--- src/rtl/uart_pkg.sv ---
// Shared UART definitions: divisor width, divisor type and the divisor value
// that disables the baud generator.
package uart_pkg;

    localparam int DIV_W = 16;

    typedef logic [DIV_W-1:0] divisor_t;

    localparam divisor_t DIV_DISABLED = '0;

endpackage : uart_pkg

--- src/rtl/baud_gen.sv ---
// Programmable baud tick generator: emits a one-cycle strobe on br once every
// div clock cycles; div == 0 holds br low.
module baud_gen
    import uart_pkg::*;
#(
    parameter int DIV_W = uart_pkg::DIV_W
) (
    input  logic             clk,
    input  logic             rst,
    input  logic [DIV_W-1:0] div,
    output logic             br
);

    localparam logic [DIV_W-1:0] ONE      = {{(DIV_W-1){1'b0}}, 1'b1};
    localparam logic [DIV_W-1:0] DISABLED = DIV_W'(DIV_DISABLED);

    logic [DIV_W-1:0] cnt;
    logic [DIV_W-1:0] div_q;

    // A divisor change restarts the period from zero so that no shortened
    // pulse interval leaks out; cnt never exceeds div_q-1, so it cannot wrap.
    always_ff @(posedge clk) begin
        if (!rst) begin
            cnt   <= '0;
            br    <= 1'b0;
            div_q <= div;
        end else if (div != div_q) begin
            div_q <= div;
            cnt   <= '0;
            br    <= 1'b0;
        end else if (div_q == DISABLED) begin
            cnt <= '0;
            br  <= 1'b0;
        end else if (cnt == div_q - ONE) begin
            cnt <= '0;
            br  <= 1'b1;
        end else begin
            cnt <= cnt + ONE;
            br  <= 1'b0;
        end
    end

endmodule : baud_gen

--- config.mk ---
export PLATFORM = asap7
export DESIGN_NAME = baud_gen
export DESIGN_NICKNAME = d
export VERILOG_FILES = /design/src/rtl/uart_pkg.sv /design/src/rtl/baud_gen.sv
export SDC_FILE = /design/constraint.sdc
export NUM_CORES = 1
export LEC_CHECK = 0
export BUFFER_PORTS_ARGS = -buffer_cell BUFx2_ASAP7_75t_R
export CAP_MARGIN = 25
export CORE_MARGIN = 1
export CORE_UTILIZATION = 50
export CORNER = TC
export CTS_CLUSTER_SIZE = 30
export DETAILED_ROUTE_END_ITERATION = 10
export GPL_ROUTABILITY_DRIVEN = 0
export GPL_TIMING_DRIVEN = 0
export MAX_ROUTING_LAYER = M5
export PLACE_DENSITY = 0.71
export RECOVER_POWER = 100
export SYNTH_ARGS = -nofsm -noshare
export SYNTH_HDL_FRONTEND = slang
export SYNTH_SLANG_ARGS = --single-unit
--- constraint.sdc ---
# times in ps, capacitances in fF
create_clock -name clk -period 820 [get_ports clk]
set_input_delay 82 -clock clk [delete_from_list [all_inputs] [get_ports clk]]
set_output_delay 82 -clock clk [all_outputs]
set_load 0.5 [all_outputs]
==> results.py <==
metrics = {
    "job": {
        "cap_violations": 0,
    },
    "floorplanning": {
        "dieWidth_um": 9.53,
        "fp.dieArea_um2": 90.9,
        "initial_utilization": 0.519,
        "io_pins": 19,
        "core-area_um2": 54.7,
        "dieHeight_um": 9.53,
        "rows": 27,
    },
    "outcome": {
        "outcome": "finished clean",
    },
    "drt": {
        "m4_length_um": 23,
        "drt-total-wl_um": 467,
        "wl_m3_um": 215,
        "vias": 1837,
        "wl_m2_um": 205,
        "avgRoutedWirePerCell_um": 1.64,
        "viasPerCell": 6.45,
        "drtAntennaViolNets": 0,
        "dr.pass1.iters": 2,
        "drc": 0,
        "first_iter_violations": 14,
    },
    "logic_synthesis": {
        "ys_ff_latch": 33,
        "syn_nets": 224,
        "yosysUniqueCellTypes": 28,
        "syn_area_um2": 28.4,
        "avgSynthCellArea_um2": 0.138,
        "syn_inst": 206,
        "ys_warn_count": 1,
        "seq_area_frac_synth": 0.339,
    },
    "final_layout": {
        "fill_cells": 300,
        "layout_commonest_cell": "BUFx2",
        "regArea_um2": 9.62,
        "multi_input_area_um2": 16.2,
        "nNetsFinal": 249,
        "diodes": 0,
        "final_cell_mix": "BUFx2, DFFHQNx1, XOR2x2",
        "drive_gt1_frac": 0.489,
        "final_util": 0.578,
        "syn_to_final_growth_pct": 11.5,
    },
    "clock_tree": {
        "post_cts.repair.setup_buffers": 0,
        "ctsResizeCount": 0,
        "cts.path.max_buffers": 2,
        "clk_latency_ps": 50,
        "cts_sinks": 33,
        "cts_root_buf": "BUFx2",
        "cts.htree.levels": 2,
        "cts_hold_buf": 0,
        "clkTransAtPathRegs_ps": 30,
        "cts_made_buffers": 5,
        "cts_tree": "done",
    },
    "critical_path": {
        "critPathLaunchType": "flip-flop",
        "rrSetupSlack_ps": 414,
        "endpoint_kind": "flip-flop",
        "criticalPathCategory": "reg -> reg",
        "cp-endpoint": "cnt[9]$_SDFF_PP0_",
        "critPathRequiredTime_ps": 858,
        "cp_max_fo": 10,
        "cp.arrival_ps": 444,
        "startpoint": "div_q[2]$_DFFE_PP_",
        "r2r_cells": 8,
        "rr_startpoint": "div_q[2]$_DFFE_PP_",
        "regToRegEndpoint": "cnt[9]$_SDFF_PP0_",
    },
    "sta": {
        "setup_viol_count_final": 0,
        "worstMarginPinSlew_ps": 87.6,
        "skew_ps": 3.99,
        "max_freq_ghz": 2.46,
        "max-slew-margin-rel": 0.726,
        "setup_tns_ps": 0,
        "min_period_over_period": 0.495,
        "whs_ps": 47.3,
        "finalMaxSlewViolations": 0,
        "hold_viol_final": 0,
        "rsz0062_at_grt": "false",
        "finalCriticalPeriod_ps": 406,
    },
    "pwr": {
        "leakagePower_nw": 25.8,
        "peakVddDrop_uv": 592,
        "power.density_nw_per_um2": 2730,
    },
    "placed_design": {
        "dp.final_hpwl_um": 355,
        "place.port_buffers": 18,
    },
    "global_routing": {
        "grt_pass1_vias": 1765,
        "grt_pass1_wl_um": 763,
        "track_usage": 0.0875,
        "grt_overflow": 0,
        "grt_start_max_net_pins": 11,
    },
    "hold_path": {
        "hp-class": "in -> reg",
    },
}
## report_power, final
part	total (mW)	switching, mW	internal (mW)
sequential	0.0489	0.00151	0.0474
clock	0.0246	0.0150	0.00963
combinational	0.0128	0.00495	0.00782
total	0.0864	0.0215	0.0649
## worst max-delay path: stages, from the launching register on
cell and delay [ps]:
DFFHQNx1 53, BUFx2 29, AND5x1 75, AND5x1 59
XNOR2x2 39, OA21x2 18, NAND3x1 36, BUFx2 46
OA211x2 33
## flip-flops by register name (all words and copies together) (netlist names)
name and flops:
br 1, cnt 16, div_q 16
## synth_stat cells
library cell  instances  share of area
DFFHQNx1             33           0.34
XOR2x2               28           0.16
BUFx2                24          0.062
INVx1                15          0.023
AND3x1               11          0.034
OA211x2              10          0.041
XNOR2x2               9          0.051
AND4x1                8          0.029
AND2x2                7          0.022
NAND2x1               7          0.022
OA21x2                7          0.025
OR3x1                 6          0.018
NOR2x1                5          0.015
OR4x1                 5          0.018
AND5x1                4          0.016
AO21x1                4          0.012
AOI22x1               4          0.021
OAI21x1               4          0.016
NAND3x1               3          0.017
AO32x1                2         0.0082
AOI21x1               2         0.0082
OR5x1                 2         0.0082
AND5x2                1          0.010
AO221x1               1         0.0051
NOR3x1                1         0.0057
OA222x2               1         0.0062
OA22x2                1         0.0051
OR2x2                 1         0.0031
## per-stage QoR
stage	power, mW	std cells	worst slack, ps	cell area (um^2)
after floorplan	0.0607	206	447	28.4
after global placement	0.0636	278	431	31.3
after detailed placement	0.0637	278	429	31.3
after CTS	0.0867	285	430	31.8
after global routing	0.0887	285	402	31.6
final	0.0864	285	414	31.6
## how the worst min path moves through the flow
| stage | from | endpoint | cells after the start |
|---|---|---|---|
| 6_report | div[12] | div_q[12]$_DFFE_PP_ | 2 |
| 5_1_grt | div[12] | div_q[12]$_DFFE_PP_ | 2 |
| 4_1_cts | div[12] | div_q[12]$_DFFE_PP_ | 2 |
| 3_5_place_dp | cnt[6]$_SDFF_PP0_ | cnt[6]$_SDFF_PP0_ | 3 |
| 3_3_place_gp | cnt[6]$_SDFF_PP0_ | cnt[6]$_SDFF_PP0_ | 3 |
| 2_1_floorplan | cnt[6]$_SDFF_PP0_ | cnt[6]$_SDFF_PP0_ | 3 |
## layout make-up
class	count	share of cell area
buffer	24	0.0553
clock buffer	7	0.0175
inverter	15	0.0207
multi-input combinational	134	0.511
sequential	33	0.304
tap	54	0.0498
timing repair buffer	18	0.0415
## layer usage
| layer | vias up | share of wire | track usage |
|---|---|---|---|
| M7 | - | 0 | - |
| M6 | 0 | 0 | - |
| M5 | 0 | 0.047 | 0.0230 |
| M4 | 21 | 0.049 | 0.0211 |
| M3 | 62 | 0.46 | 0.128 |
| M2 | 999 | 0.44 | 0.156 |
| M1 | 755 | - | - |
## kinds of logic (layout without fill, tap and decap cells)
| family | Yosys count | count (layout) | synth area share |
|---|---|---|---|
| AO/OA/AOI/OAI | 36 | 36 | 0.149 |
| AND/OR/NAND/NOR | 61 | 61 | 0.218 |
| XOR/XNOR | 37 | 37 | 0.209 |
| flip-flops | 33 | 33 | 0.339 |
| buffers and inverters | 39 | 64 | 0.0848 |
No activity file was read; power rests on OpenSTA's default activity.
